<file path="src/rtl/sub_pkg.sv">
// sub_pkg: shared widths and types for the frame-based subtractor datapath.
package sub_pkg;
   localparam int SUB_DATA_W    = 8;
   localparam int SUB_FRAME_LEN = 8;
   localparam int SUB_FC_W      = 3;
   typedef logic [SUB_DATA_W-1:0] sub_data_t;
endpackage

</file>
<file path="src/rtl/sub_sync_fifo.sv">
// sub_sync_fifo: show-ahead synchronous FIFO; push while full succeeds only with a same-cycle pop.
module sub_sync_fifo #(
   parameter int DEPTH = 4,
   parameter int W     = 8,
   parameter int LVL_W = $clog2(DEPTH) + 1
) (
   input  logic             clk,
   input  logic             rst,
   input  logic             push,
   input  logic             pop,
   input  logic [W-1:0]     din,
   output logic [W-1:0]     dout,
   output logic             full,
   output logic             empty,
   output logic [LVL_W-1:0] level
);
   localparam int AW = $clog2(DEPTH);
   logic [W-1:0]  mem [DEPTH];
   logic [AW-1:0] wr_ptr, rd_ptr;
   logic          wr_en, rd_en;
   assign rd_en = pop && !empty;
   assign wr_en = push && (!full || rd_en);
   assign full  = level == LVL_W'(DEPTH);
   assign empty = level == '0;
   assign dout  = empty ? '0 : mem[rd_ptr];
   always_ff @(posedge clk)
      if (wr_en) mem[wr_ptr] <= din;
   always_ff @(posedge clk) begin
      if (rst) begin
         wr_ptr <= '0;
         rd_ptr <= '0;
         level  <= '0;
      end else begin
         if (wr_en) wr_ptr <= wr_ptr + 1'b1;
         if (rd_en) rd_ptr <= rd_ptr + 1'b1;
         level <= level + LVL_W'(wr_en) - LVL_W'(rd_en);
      end
   end
endmodule

</file>
<file path="src/rtl/sub_result_fifo.sv">
// sub_result_fifo: captures one subtractor result per 8-cycle frame into a valid/ready FIFO.
// Optional saturating drop counter enabled by SUB_RES_DROP_CNT_EN.
module sub_result_fifo
   import sub_pkg::*;
#(
   parameter int DEPTH = 4,
   parameter int LVL_W = $clog2(DEPTH) + 1
) (
   input  logic                  clk,
   input  logic                  rst,
   input  logic [SUB_DATA_W-1:0] result,
   output logic [SUB_DATA_W-1:0] m_data,
   output logic                  m_valid,
   input  logic                  m_ready,
   output logic                  full,
   output logic                  empty,
   output logic [LVL_W-1:0]      level
`ifdef SUB_RES_DROP_CNT_EN
  ,output logic [7:0]            drop_cnt
`endif
);
   logic [SUB_FC_W-1:0] fc;
   logic                primed, cap, pop;
   // The first frame after reset carries an undefined upstream result, so capture waits for primed.
   assign cap     = fc == '0 && primed && !rst;
   assign m_valid = !empty;
   assign pop     = m_valid && m_ready;
   always_ff @(posedge clk) begin
      if (rst) begin
         fc     <= '0;
         primed <= 1'b0;
      end else begin
         fc <= fc + 1'b1;
         if (fc == SUB_FC_W'(SUB_FRAME_LEN - 1)) primed <= 1'b1;
      end
   end
   sub_sync_fifo #(.DEPTH(DEPTH), .W(SUB_DATA_W), .LVL_W(LVL_W)) u_fifo (
      .clk   (clk),
      .rst   (rst),
      .push  (cap),
      .pop   (pop),
      .din   (result),
      .dout  (m_data),
      .full  (full),
      .empty (empty),
      .level (level)
   );
`ifdef SUB_RES_DROP_CNT_EN
   always_ff @(posedge clk) begin
      if (rst) drop_cnt <= '0;
      else if (cap && full && !pop && drop_cnt != 8'hFF) drop_cnt <= drop_cnt + 1'b1;
   end
`endif
endmodule

</file>
<file path="config.mk">
export PLATFORM = asap7
export DESIGN_NAME = sub_result_fifo
export DESIGN_NICKNAME = d
export VERILOG_FILES = /design/src/rtl/sub_pkg.sv /design/src/rtl/sub_sync_fifo.sv /design/src/rtl/sub_result_fifo.sv
export SDC_FILE = /design/constraint.sdc
export NUM_CORES = 1
export LEC_CHECK = 0
export BUFFER_PORTS_ARGS = -buffer_cell BUFx2_ASAP7_75t_R
export CORE_ASPECT_RATIO = 0.6
export CORE_MARGIN = 0.5
export CORE_UTILIZATION = 35
export CORNER = BC
export CTS_CLUSTER_SIZE = 8
export DETAILED_ROUTE_END_ITERATION = 10
export GPL_TIMING_DRIVEN = 1
export PLACE_DENSITY_LB_ADDON = 0.25
export SETUP_SLACK_MARGIN = 5.0
export SYNTH_ARGS = -nofsm -noshare
export SYNTH_HDL_FRONTEND = slang
export SYNTH_HIERARCHICAL = 1
export SYNTH_MINIMUM_KEEP_SIZE = 0
export SYNTH_SLANG_ARGS = --single-unit
</file>
<file path="constraint.sdc">
# times in ps, capacitances in fF
create_clock -name clk -period 690 [get_ports clk]
set_input_delay 207 -clock clk [delete_from_list [all_inputs] [get_ports clk]]
set_output_delay 207 -clock clk [all_outputs]
set_load 5 [all_outputs]
</file>
==> Word level (Yosys, flattened, before mapping) <==
Memories as Yosys holds them, arrays and structs flattened. A register that Yosys moved wholly into a read port is not among the register bits.
Index checks and enable logic that the tools add are counted.
W data, S select, Z words.
{ "op_classes": {"muxes": 5, "eq_ne": 2, "add_sub_neg": 5, "reduce_logical": 11} }
{ "op_table": {"columns": ["op", "n"], "rows": [
  ["$mux W8", 1],
  ["$eq A3 B3 Y1 const B", 2],
  ["$logic_not A3 Y1", 2],
  ["$logic_and A1 B1 Y1", 5],
  ["$add A2 B1 Y2 const B", 2],
  ["$mux W2", 2],
  ["$add A3 B1 Y3", 1],
  ["$add A3 B1 Y3 const B", 1],
  ["$logic_not A1 Y1", 3],
  ["$sub A3 B1 Y3", 1],
  ["$mux W1", 2],
  ["$logic_or A1 B1 Y1", 1]
]} }
{ "totals": {"output_inout_bits": 14, "reg_bits": 11, "in_bits": 11, "mem_count": 1, "elab_cells": 29, "mem_bits_rw": 32} }
{ "mem_list": {"columns": ["name", "words", "word_bits", "rd", "rd_ports_with_merged_regs", "write_ports", "line_no", "source"], "rows": [
  ["u_fifo.mem", 4, 8, 1, 1, 1, "sub_sync_fifo.sv:18", "logic [W-1:0] mem [DEPTH];"]
]} }

==> Logic depth before layout (Yosys ltp) <==
Gate-level depths: netlist of the first run.
{ "logic_depth": {"depth_word": 8, "depth_mapped": 11, "ltp_nobuf": 11} }

==> By module <==
Netlist of the first run, hierarchy kept.
{ "modules_own_cells": {"columns": ["mod", "cells_per_inst", "n_inst", "seq_area_each_um2", "area_each_um2"], "rows": [
  ["sub_sync_fifo", 225, 1, 11.956, 28.854],
  ["sub_result_fifo", 16, 1, 1.166, 2.289]
]} }

==> Worst setup path after synthesis of the first run <==
OpenSTA, ideal clock, no wires.
{ "synth_timing": {"kind": "input to register", "startpoint": "input rst", "endpoint": "register u_fifo.level[2]", "arrival_time_ps": 369.3, "setup_time_ps": 15.4, "t_required_ps": 674.6, "n_path_buf": 1, "slack_ps": 305.3, "path_stages": 9, "path_cell_list": "INVx3 -> AND5x1 -> BUFx4f -> XOR2x2 -> AND2x2 -> FAx1 -> XNOR2x2 -> XNOR2x2 -> NOR2x1"} }
{ "synth_between": {"elab_chain_cells": 5} }
{ "synth_lines": {"columns": ["element", "line_no", "source"], "rows": [
  ["from (decl)", "sub_result_fifo.sv:10", "input logic rst,"],
  ["$logic_not A1 Y1", "sub_result_fifo.sv:25", "assign cap = fc == '0 && primed && !rst;"],
  ["$logic_and A1 B1 Y1", "sub_result_fifo.sv:25", null],
  ["net cap", "sub_result_fifo.sv:23", "logic primed, cap, pop;"],
  ["$logic_and A1 B1 Y1", "sub_sync_fifo.sv:22", "assign wr_en = push && (!full || rd_en);"],
  ["$add A3 B1 Y3", "sub_sync_fifo.sv:36", "level <= level + LVL_W'(wr_en) - LVL_W'(rd_en);"],
  ["$sub A3 B1 Y3", "sub_sync_fifo.sv:36", null],
  ["to (signal assigned)", "sub_sync_fifo.sv:36", null],
  ["to (decl)", "sub_sync_fifo.sv:15", "output logic [LVL_W-1:0] level"]
]} }
The timed path passes the listed nets, and every way through them passes these cells.
A chain may end at the register's enable or synchronous reset.

==> results of run 1 <==
## registers in the layout, summed over array words and instances, names as in the netlist, named ones only
register / count
fc: 3
u_fifo/mem: 32
u_fifo/rd_ptr: 2
u_fifo/wr_ptr: 2
u_fifo/level: 3
primed: 1
## metal layers
| layer | wire length [um] | GRT usage, % | vias up |
|---|---|---|---|
| M2 | 273 | 17.4 | 1037 |
| M5 | 16 | 1.88 | 0 |
| M6 | 0 | 0 | 0 |
| M4 | 44 | 2.70 | 27 |
| M1 | - | - | 819 |
| M7 | 0 | 0 | - |
| M3 | 198 | 10.0 | 103 |
## final cells by class
cell class / instances / share of cell area (%)
sequential: 45 / 38.4
inverter: 36 / 4.87
tap: 52 / 4.44
multi-input combinational: 149 / 45.1
timing repair buffer: 24 / 5.12
clock buffer: 7 / 2.05
## report_power, final
group          switching (mW)  leakage [nW]  internal [mW]
registers             0.00332          6.49          0.104
logic                 0.00528          16.1        0.00936
clock network          0.0307         0.511         0.0228
## per-stage QoR
| step | cells | utilization (%) | cell area (um2) | power, mW |
|---|---|---|---|---|
| after global placement | 306 | 39.4 | 33.5 | 0.125 |
| final | 313 | 40.2 | 34.2 | 0.175 |
| after global routing | 313 | 40.2 | 34.2 | 0.180 |
| after CTS | 313 | 40.2 | 34.2 | 0.176 |
| after detailed placement | 306 | 39.4 | 33.5 | 0.125 |
| after floorplan | 241 | - | 31.1 | 0.122 |
## worst max-delay path, stage by stage, from the launching register on
cell and delay (ps):
DFFHQNx1_ASAP7_75t_R 106, OA211x2_ASAP7_75t_R 54, OA21x2_ASAP7_75t_R 19, BUFx2_ASAP7_75t_R 19
## how the worst max path moves through the flow
stage / endpoint / slack [ps] / start / depth (start not counted)
floorplan: u_fifo/level[2] / 305 / rst / 9
global placement: u_fifo/mem[1][3] / 262 / rst / 7
detailed placement: u_fifo/mem[1][3] / 256 / rst / 7
CTS: m_data[0] / 231 / flip-flop / 3
global route: m_data[0] / 220 / flip-flop / 3
finish: m_data[0] / 230 / flip-flop / 3
## cell usage after synthesis (all sizes together)
cell / n / area share [%]
AO211: 2 / 1.5
DFFHQN: 45 / 42
OA21: 32 / 10
AND2: 7 / 2.2
AOI211: 1 / 0.56
XOR2: 3 / 1.5
FA: 1 / 0.66
AND4: 1 / 0.33
NOR2: 4 / 1.3
AO21: 10 / 2.8
NAND2: 43 / 12
OAI21: 2 / 0.75
NAND3: 1 / 0.51
INV: 36 / 5.3
XNOR2: 3 / 1.6
AND5: 1 / 0.37
OR2: 3 / 0.84
AND3: 12 / 3.4
BUF: 11 / 3.0
OR5: 1 / 0.37
OR3: 3 / 0.89
AOI21: 3 / 1.1
OA211: 16 / 6.0
## logic make-up (layout without fill, tap and decap cells)
| kind of cell | after synthesis | after routing | share of synthesized area [%] |
|---|---|---|---|
| fa+ha+maj | 1 | 1 | 0.655 |
| simple gates | 76 | 76 | 22.5 |
| xor+xnor | 6 | 6 | 3.14 |
| flops | 45 | 45 | 42.1 |
| compound gates | 66 | 66 | 23.2 |
| buf+inv | 47 | 67 | 8.38 |
==> results, run 1 <==
- The flow ran to the end, and the final reports show no timing, DRC or antenna violations.
- The distinct cell type count of the synthesized netlist is 33.
- The floorplan die area is 109 um2.
- The number of warnings printed during yosys synthesis is 33.
- Setup slack closes at 230 ps.
- The core region is 84.9 um2.
- The area overhead of the layout relative to synthesis is 9.69%.
- The endpoint of the worst hold-timing path is primed.
- The maximum clock path buffer count is 2.
- The synthesized area divided by synthesized cell count is 0.129 um2.
- The number of failing hold endpoints at the final stage is 0.
- In this run the vertical extent of the chip is 8.31 um.
- The min-delay analysis places its worst path in the category reg -> reg.
- The worst clock skew is 3.06 ps.
- After synthesis the cells add up to 31.1 um2.
- The register area share after synthesis is 42.1%.
- Summed over all layers, the global routing overflow is 0.
- The number of resized instances in the post-cts repair step is 0.
- After clock tree synthesis, the clock-pin slew on the worst setup and hold paths is 18 ps.
- Dividing the detail-routed via count by the number of cells gives 6.35.
- The cts-stage hold buffer count is 0.
- Summing all multi-input logic gate instances after layout gives 15.4 um2.
- The hold path startpoint is primed.
- Buffers placed on the I/O ports in this run total 24.
- Across every metal layer, demand over resource in global routing totals 6.51%.
- In the layout the commonest cells are DFFHQNx1_ASAP7_75t_R, NAND2x1_ASAP7_75t_R, INVx1_ASAP7_75t_R.
- The total count of max-transition violations in the final report came to 0.
- The initialized floorplan defines 26 standard-cell rows.
- The critical register-to-register path endpoint is u_fifo/mem[1][4].
- The cell count of the worst reg-to-reg path is 9.
- The count of TritonRoute iterations in the first routing pass is 4.
- The smallest clock period supported by the final layout is computed as 460 ps.
- Leaving out fill and tap cells, the most frequent cell in the layout is DFFHQNx1_ASAP7_75t_R.
- TritonCTS created 5 clock buffers.
- The die outline width is 13.2 um.
- The number of placed I/O pins is 25.
- The static leakage is 23.1 nW.
- STA puts the critical path data required time at 483 ps.
- The violation count after the first detailed-route iteration is 48.
- The number of nets produced by synthesis is 253.
- Setup violations remaining at the end of the flow were counted as 0.
- The last weighted congestion value of the routability-driven placer is 0.559.
- Along the worst hold path, the cell count comes to 1.
- After clock tree synthesis, the setup repair step added 0 buffers.
- The clock tree root driver cell is BUFx4_ASAP7_75t_R.
- The worst setup path is captured at an output port.
- The smallest hold slack is 36.9 ps.
- The filler cell count in the final layout is 432.
- The arrival time at the worst endpoint is 253 ps.
- The headroom to the max-slew limit is 37.4%.
- The pin count of the biggest net entering global routing is 33.
- The final layout net count is 273.
- The area taken by flip-flops and latches is 13.1 um2.
- The post-synthesis cell count is 241.
- The clock tree synthesis step divided the H-tree into 2 levels.
- The critical path is of the reg -> out type.
- The total length of routed wires is 533 um.
- In the finished design, the share of the clock period the worst path needs comes to 66.7%.
- Once the floorplan was initialized, standard cells occupied 36.7% of the core.
- Timing analysis after detailed placement gives a worst setup slack of 256 ps.
- Setup repair after global routing left no endpoint under its margin.
- The post-route netlist has 39.1% of its cells at a drive strength greater than 1.
- The register-to-register setup slack is 400 ps.
- The routed layout has 1986 vias.
- The number of global-route vias before repair was 1815.
- Derived from the worst setup path, the maximum achievable clock frequency is 2170 MHz.
- The first global-routing pass estimated 880 um of wire.
- The number of flip-flops and latches in the synthesized netlist is 45.
- TritonCTS built the clock tree.
- The startpoint of the most critical register-to-register path is u_fifo/level[1].
- At the later pin of the worst-skew pair, clock insertion delay measures 43 ps.
- The transition time at the pin with the least slew margin is 200 ps.
- In the final timing run, aggregate negative setup slack is 0 ps.
- The count of nets left with antenna violations once routing finished came out at 0.
- The post-detailed-route DRC marker count is 0.
- The peak fanout along the critical path is 32.
- The power density over cell area is 5120 nW/um2.
- The half-perimeter wire length of the detailed placement result is 367 um.
- The maximum resistive drop on vdd is 1.08 mV.
- STA classifies the critical path startpoint as a flip-flop.
- The antenna diode instance count is 0.
- The max-capacitance violation count is 0.
- For this design, the sink count on the clock tree is 45.
- The average routed wire per standard cell is 1.70 um.
Note: power is estimated with default switching activity, not from simulation.
==> inputs of run 2 (changes only) <==
- clock period: 690 -> 375 ps (I/O delays scaled with it)
==> run 2 against run 1 <==
Setup slack got worse by 180 ps. Non-clock buffer count increased by 2. Clock skew is 0.80 ps higher. Die area unchanged. Cell count is 0.96% higher. Combinational power increased by 84%. Via count fell by 0.30%. Critical path type unchanged.
==> results, run 2 (synthesis gave the netlist of run 1 again) <==
- The start-to-end type of the worst setup path was reg -> out (unchanged).
- The summed area of non-filler cells in the final layout is 34.9 um2 (was 34.2 um2).
- The placement row count was 26 (unchanged).
- The worst path setup slack after routing is 55.0 ps (was 230 ps).
- The clock period minus final worst setup slack is 320 ps.
- The ratio of cells with drive above 1 in the final layout was 39.8% (was 39.1%).
- The headroom to the max-slew limit is 65.2% (was 37.4%).
- Top flop regs: u_fifo/mem (32), fc (3), u_fifo/level (3) (unchanged).
- The final layout net count is 275 (was 273).
- The power density over cell area is 10800 nW/um2 (was 5120 nW/um2).
- The number of resized instances in the post-cts repair step came to 0 (unchanged).
- The arrival time at the worst endpoint is 207 ps (was 253 ps).
- The peak fanout along the critical path was 9 (was 32).
- The number of buffers created by CTS is 5 (unchanged).
- Outcome: completed (unchanged).
- The number of sinks handled by clock tree synthesis is 45 (unchanged).
- RSZ-0062 raised after global routing: false (unchanged).
- The transition time at the pin with the least slew margin is 111 ps (was 200 ps).
- The end-of-flow core utilization is 41.1% (was 40.2%).
- The clock tree from TritonCTS is built (unchanged).
- The sum of negative setup slack was 0 ps (unchanged).
- The average routed wire per standard cell is 1.70 um (about the same).
- The last weighted congestion value of the routability-driven placer was 0.560 (was 0.559).
- The post-detailed-route DRC marker count is 0 (unchanged).
- The final clock period utilization by the worst path is 85.3%.
- The maximum resistive drop on vdd is 2.76 mV (was 1.08 mV).
- The post-placement cell count came to 308 (was 306).
- The global routing usage summed across all routing layers came to 6.40% (was 6.51%).
- The floorplan die height is 8.31 um (unchanged).
- The number of placed I/O pins came to 25 (unchanged).
- The clock slew at the register clock pins of the worst setup and hold paths is 23 ps (was 18 ps).
- The flip-flop count of the largest register after layout was 32 (unchanged).
- The global-route wire length before repair is 851 um (was 880 um).
- The fmax is 3130 MHz.
- The kind of end point of the critical path is an output port (unchanged).
- The half-perimeter wire length of the detailed placement result is 369 um (was 367 um).
- The violation count after the first detailed-route iteration is 20 (was 48).
- The number of global-route vias before repair is 1748 (was 1815).
- The clock tree root driver cell is BUFx4_ASAP7_75t_R (unchanged).
- The cts-stage hold buffer count is 0 (unchanged).
- The static leakage was 24.1 nW (was 23.1 nW).
- The number of failing hold endpoints at the final stage is 0 (unchanged).
- The total length of routed wires is 537 um (was 533 um).
- The number of vias per cell after detailed routing was 6.27 (was 6.35).
- The largest register by flop count is u_fifo/mem (unchanged).
- Highest-count cells in the layout ignoring fill and taps: DFFHQNx1_ASAP7_75t_R, NAND2x1_ASAP7_75t_R, INVx1_ASAP7_75t_R (unchanged).
- The final antenna-violating net count is 0 (unchanged).
- The worst-case setup slack after placement is 39.8 ps (was 256 ps).
- The floorplan die area is 109 um2 (unchanged).
- The placeable core region came to 84.9 um2 (unchanged).
- The pin count of the biggest net entering global routing was 33 (unchanged).
- The post-placement cell area is 33.6 um2 (was 33.5 um2).
- The maximum clock path buffer count was 2 (unchanged).
- The total chip power is 0.378 mW (was 0.175 mW).
- The number of levels the H-tree was split into was 2 (unchanged).
- The total vias in the final route is 1980 (was 1986).
- The most frequent standard cell in the layout excluding fill and tap cells is DFFHQNx1_ASAP7_75t_R (unchanged).
- The max-capacitance violation count came to 0 (unchanged).
- The required time at the worst-slack endpoint is 263 ps (was 483 ps).
- The worst-skew pair later-pin latency is 45 ps (was 43 ps).
- The number of failing setup endpoints in the final timing report was 0 (unchanged).
- The count of buffers from port buffering came to 24 (unchanged).
- The effective utilization at floorplan came to 36.7% (unchanged).
- The die outline width is 13.2 um (unchanged).
- The total count of max-transition violations in the final report was 0 (unchanged).
- The post-CTS setup buffer count is 0 (unchanged).
- The area overhead of the layout relative to synthesis came to 12.2% (was 9.69%).
- The count of TritonRoute iterations in the first routing pass was 4 (unchanged).
- The antenna diode instance count is 0 (unchanged).
- The path type of the worst min-delay path is reg -> reg (unchanged).
- The overall overflow remaining after global route is 0 (unchanged).
- The smallest hold slack is 36.8 ps (was 36.9 ps).
- The number of non-filler instances in the completed layout came to 316 (was 313).
- The sort of element at the start of the critical path is a flip-flop (unchanged).
- The worst clock skew is 3.86 ps (was 3.06 ps).
-- run 2: cell count changes in the layout (fill, tap and decap cells not counted) --
cell / before / now
BUFx3_ASAP7_75t_R: 0 / 2
BUFx12_ASAP7_75t_R: 0 / 1
BUFx2_ASAP7_75t_R: 25 / 24
BUFx24_ASAP7_75t_R: 0 / 1
BUFx4f_ASAP7_75t_R: 1 / 0
INVx6_ASAP7_75t_R: 0 / 1
-- run 2: area by class of cell --
class	instances	area, um2
clock buffers	7	1.18
multi-input cells	149	15.4
flip-flops and latches	45	13.1
repair buffers	26	1.92
inverters	36	1.66
well taps	52	1.52
clock inverters	1	0.117
fillers	437	50.0
-- run 2: worst paths after layout --
path	to	cells past startpoint	startpoint	slack (ps)
min reg2reg	primed	1	primed	37
max reg2reg	u_fifo/level[2]	11	u_fifo/level[1]	101
max	m_data[2]	4	flip-flop	55
min	primed	1	primed	37
-- run 2: where the power goes --
group          internal [mW]  switching (mW)  total [mW]  leakage (nW)
clock                 0.0880          0.0663       0.154          1.16
combinational         0.0172         0.00985      0.0271          16.4
sequential             0.190         0.00613       0.196          6.49
-- run 2: worst max-delay path, stage by stage, from the launching register on --
cell and delay, ps:
DFFHQNx1_ASAP7_75t_R 61, INVx1_ASAP7_75t_R 28, OA211x2_ASAP7_75t_R 37, OA21x2_ASAP7_75t_R 17
BUFx2_ASAP7_75t_R 19
-- run 2: per-layer routing --
layer | up-vias | routed length (um) | GRT usage [%]
M1 | 824 | - | -
M7 | - | 0 | 0
M2 | 1061 | 276 | 16.4
M5 | 0 | 17 | 2.36
M4 | 31 | 31 | 2.73
M6 | 0 | 0 | 0
M3 | 64 | 211 | 10.0
==> inputs of run 3 (changes only) <==
==> constraint.sdc (replaced) <==
# times in ps, capacitances in fF
create_clock -name clk -period 375 [get_ports clk]
set_input_delay 18.75 -clock clk [delete_from_list [all_inputs] [get_ports clk]]
set_output_delay 18.75 -clock clk [all_outputs]
set_load 5 [all_outputs]
==> run 3 against run 2 <==
Sequential share of layout area about the same. Global-route usage increased by 0.12 points. Combinational power increased by 8.1%. Setup slack improved by 46 ps. Register-to-register slack improved by 7 ps. Routed wire length decreased by 1.9%. Critical path depth decreased by 1. Hold slack got worse by 33 ps. Clock power decreased by 32%. Largest power group unchanged.
==> results, run 3 (synthesis gave the netlist of run 1 again) <==
- Outcome: completed (unchanged).
- The effective utilization at floorplan came to 36.7% (unchanged).
- The number of failing hold endpoints at the final stage came to 0 (unchanged).
- The smallest hold slack is 4.12 ps (was 36.8 ps).
- The number of non-filler instances in the completed layout came to 324 (was 316).
- The end point of the critical path is m_data[7] (was m_data[2]).
- The clock slew at the register clock pins of the worst setup and hold paths came to 20 ps (was 23 ps).
- The last weighted congestion value of the routability-driven placer came to 0.560 (about the same).
- The most frequent standard cell in the layout excluding fill and tap cells was DFFHQNx1_ASAP7_75t_R (unchanged).
- The maximum resistive drop on vdd is 2.06 mV (was 2.76 mV).
- The average routed wire per standard cell is 1.63 um (was 1.70 um).
- The half-perimeter wire length of the detailed placement result is 361 um (was 369 um).
- The area overhead of the layout relative to synthesis is 12.3% (was 12.2%).
- The number of placed I/O pins is 25 (unchanged).
- The number of sinks handled by clock tree synthesis was 45 (unchanged).
- The clock power share is 31.6% (was 40.8%).
- The register-to-register setup slack came to 107 ps (was 101 ps).
- The violation count after the first detailed-route iteration was 36 (was 20).
- The sort of element at the start of the critical path is a flip-flop (unchanged).
- The headroom to the max-slew limit is 37.7% (was 65.2%).
- The final layout net count came to 283 (was 275).
- The total length of routed wires is 527 um (was 537 um).
- The final antenna-violating net count is 0 (unchanged).
- The relative contribution of combinational cells to total power is 8.9% (was 7.2%).
- The global routing usage summed across all routing layers is 6.52% (was 6.40%).
- The worst-skew pair later-pin latency is 43 ps (was 45 ps).
- The global-route wire length before repair came to 869 um (was 851 um).
- The transition time at the pin with the least slew margin is 199 ps (was 111 ps).
- The startpoint of the most critical register-to-register path is u_fifo/level[1] (unchanged).
- The total count of max-transition violations in the final report was 0 (unchanged).
- The cell count of the worst reg-to-reg path is 11 (unchanged).
- The antenna diode instance count was 0 (unchanged).
- The final clock period utilization by the worst path is 73.1% (was 85.3%).
- The number of vias per cell after detailed routing is 6.12 (was 6.27).
- The largest register by flop count is u_fifo/mem (unchanged).
- The kind of end point of the critical path is an output port (unchanged).
- The ratio of cells with drive above 1 in the final layout is 41.5% (was 39.8%).
- The power density over cell area came to 9440 nW/um2 (was 10800 nW/um2).
- The placement row count is 26 (unchanged).
- The sum of negative setup slack is 0 ps (unchanged).
- The post-detailed-route DRC marker count is 0 (unchanged).
- The pin count of the biggest net entering global routing is 33 (unchanged).
- The switching power as a share of total power came to 23.5% (was 21.8%).
- The flip-flop count of the largest register after layout is 32 (unchanged).
- The placeable core region is 84.9 um2 (unchanged).
- The overall overflow remaining after global route is 0 (unchanged).
- The fmax was 3650 MHz (was 3130 MHz).
- The clock tree from TritonCTS was built (unchanged).
- The worst clock skew is 2.36 ps (was 3.86 ps).
- The total vias in the final route was 1984 (was 1980).
- The critical register-to-register path endpoint is u_fifo/level[2] (unchanged).
- The number of failing setup endpoints in the final timing report is 0 (unchanged).
- RSZ-0062 raised after global routing: false (unchanged).
- Highest-count cells in the layout ignoring fill and taps: DFFHQNx1_ASAP7_75t_R, NAND2x1_ASAP7_75t_R, INVx1_ASAP7_75t_R, BUFx2_ASAP7_75t_R, OA21x2_ASAP7_75t_R (was DFFHQNx1_ASAP7_75t_R, NAND2x1_ASAP7_75t_R, INVx1_ASAP7_75t_R).
- The required time at the worst-slack endpoint came to 356 ps (was 263 ps).
- The floorplan die area came to 109 um2 (unchanged).
- The count of buffers from port buffering came to 24 (unchanged).
- The summed area of non-filler cells in the final layout is 35.0 um2 (was 34.9 um2).
- The peak fanout along the critical path is 32 (was 9).
- The number of global-route vias before repair came to 1817 (was 1748).
- The cell-internal power came to 0.253 mW (was 0.295 mW).
- The arrival time at the worst endpoint is 256 ps (was 207 ps).
- The path type of the worst min-delay path is in -> reg (was reg -> reg).
- The max-capacitance violation count is 0 (unchanged).
- The maximum clock path buffer count came to 2 (unchanged).
- The number of levels the H-tree was split into is 2 (unchanged).
- Top flop regs: u_fifo/mem (32), fc (3), u_fifo/level (3) (unchanged).
- The number of buffers created by CTS is 5 (unchanged).
- The post-placement cell count is 307 (was 308).
- The clock period minus final worst setup slack was 274 ps (was 320 ps).
- The power spent charging and discharging nets is 0.0776 mW (was 0.0823 mW).
- The static leakage is 23.7 nW (was 24.1 nW).
- The floorplan die height is 8.31 um (unchanged).
- The portion of total power attributed to sequential cells came to 59.5% (was 52.0%).
- The start-to-end type of the worst setup path was reg -> out (unchanged).
- The count of TritonRoute iterations in the first routing pass is 3 (was 4).
- The number of resized instances in the post-cts repair step is 0 (unchanged).
- The clock tree root driver cell is BUFx4_ASAP7_75t_R (unchanged).
- The post-placement cell area was 33.5 um2 (was 33.6 um2).
- The die outline width is 13.2 um (unchanged).
## run 3: repair_timing
item | in CTS | in global routing
endpoints found under the hold margin | 32 | 0
setup buffers | 0 | 0
hold buffers | 9 | 0
## run 3: metal layers
layer  GRT usage (%)  wire length [um]
M3              10.0               204
M7                 0                 0
M2              17.3               271
M4              2.34                32
M6                 0                 0
M5              2.44                19
## run 3: final cells by class
| class | count | area, um2 |
|---|---|---|
| Inverter | 36 | 1.66 |
| Timing Repair Buffer | 34 | 2.49 |
| Sequential cell | 45 | 13.1 |
| Clock buffer | 7 | 0.700 |
| Fill cell | 437 | 49.9 |
| Clock inverter | 1 | 0.0729 |
| Multi-Input combinational cell | 149 | 15.4 |
| Tap cell | 52 | 1.52 |
## run 3: per-stage QoR
step	util, %	total power, mW	setup slack [ps]
floorplan	-	0.225	94.4
global placement	39.5	0.231	108
detailed placement	39.5	0.231	104
CTS	41.2	0.332	103
global route	41.2	0.340	92.2
finish	41.2	0.330	101
## run 3: power by group through the flow
stage               clock network [mW]  logic (mW)  registers [mW]
floorplan                            0      0.0219           0.203
global placement                     0      0.0271           0.204
detailed placement                   0      0.0271           0.204
CTS                              0.106      0.0293           0.197
global route                     0.112      0.0307           0.197
finish                           0.104      0.0293           0.197
## run 3: worst min-delay path by stage
stage,from,endpoint,slack [ps],cells after the start
after CTS,result[7],u_fifo/mem[0][7],3,3
final,result[7],u_fifo/mem[0][7],4,3
after global routing,result[7],u_fifo/mem[2][7],2,3
after global placement,primed,primed,36,1
after floorplan,rst,primed,13,1
after detailed placement,primed,primed,37,1
## run 3: critical path, stage by stage, from the launching register on
cell                  delay (ps)
DFFHQNx1_ASAP7_75t_R         108
OA211x2_ASAP7_75t_R           54
OA21x2_ASAP7_75t_R            19
BUFx2_ASAP7_75t_R             19
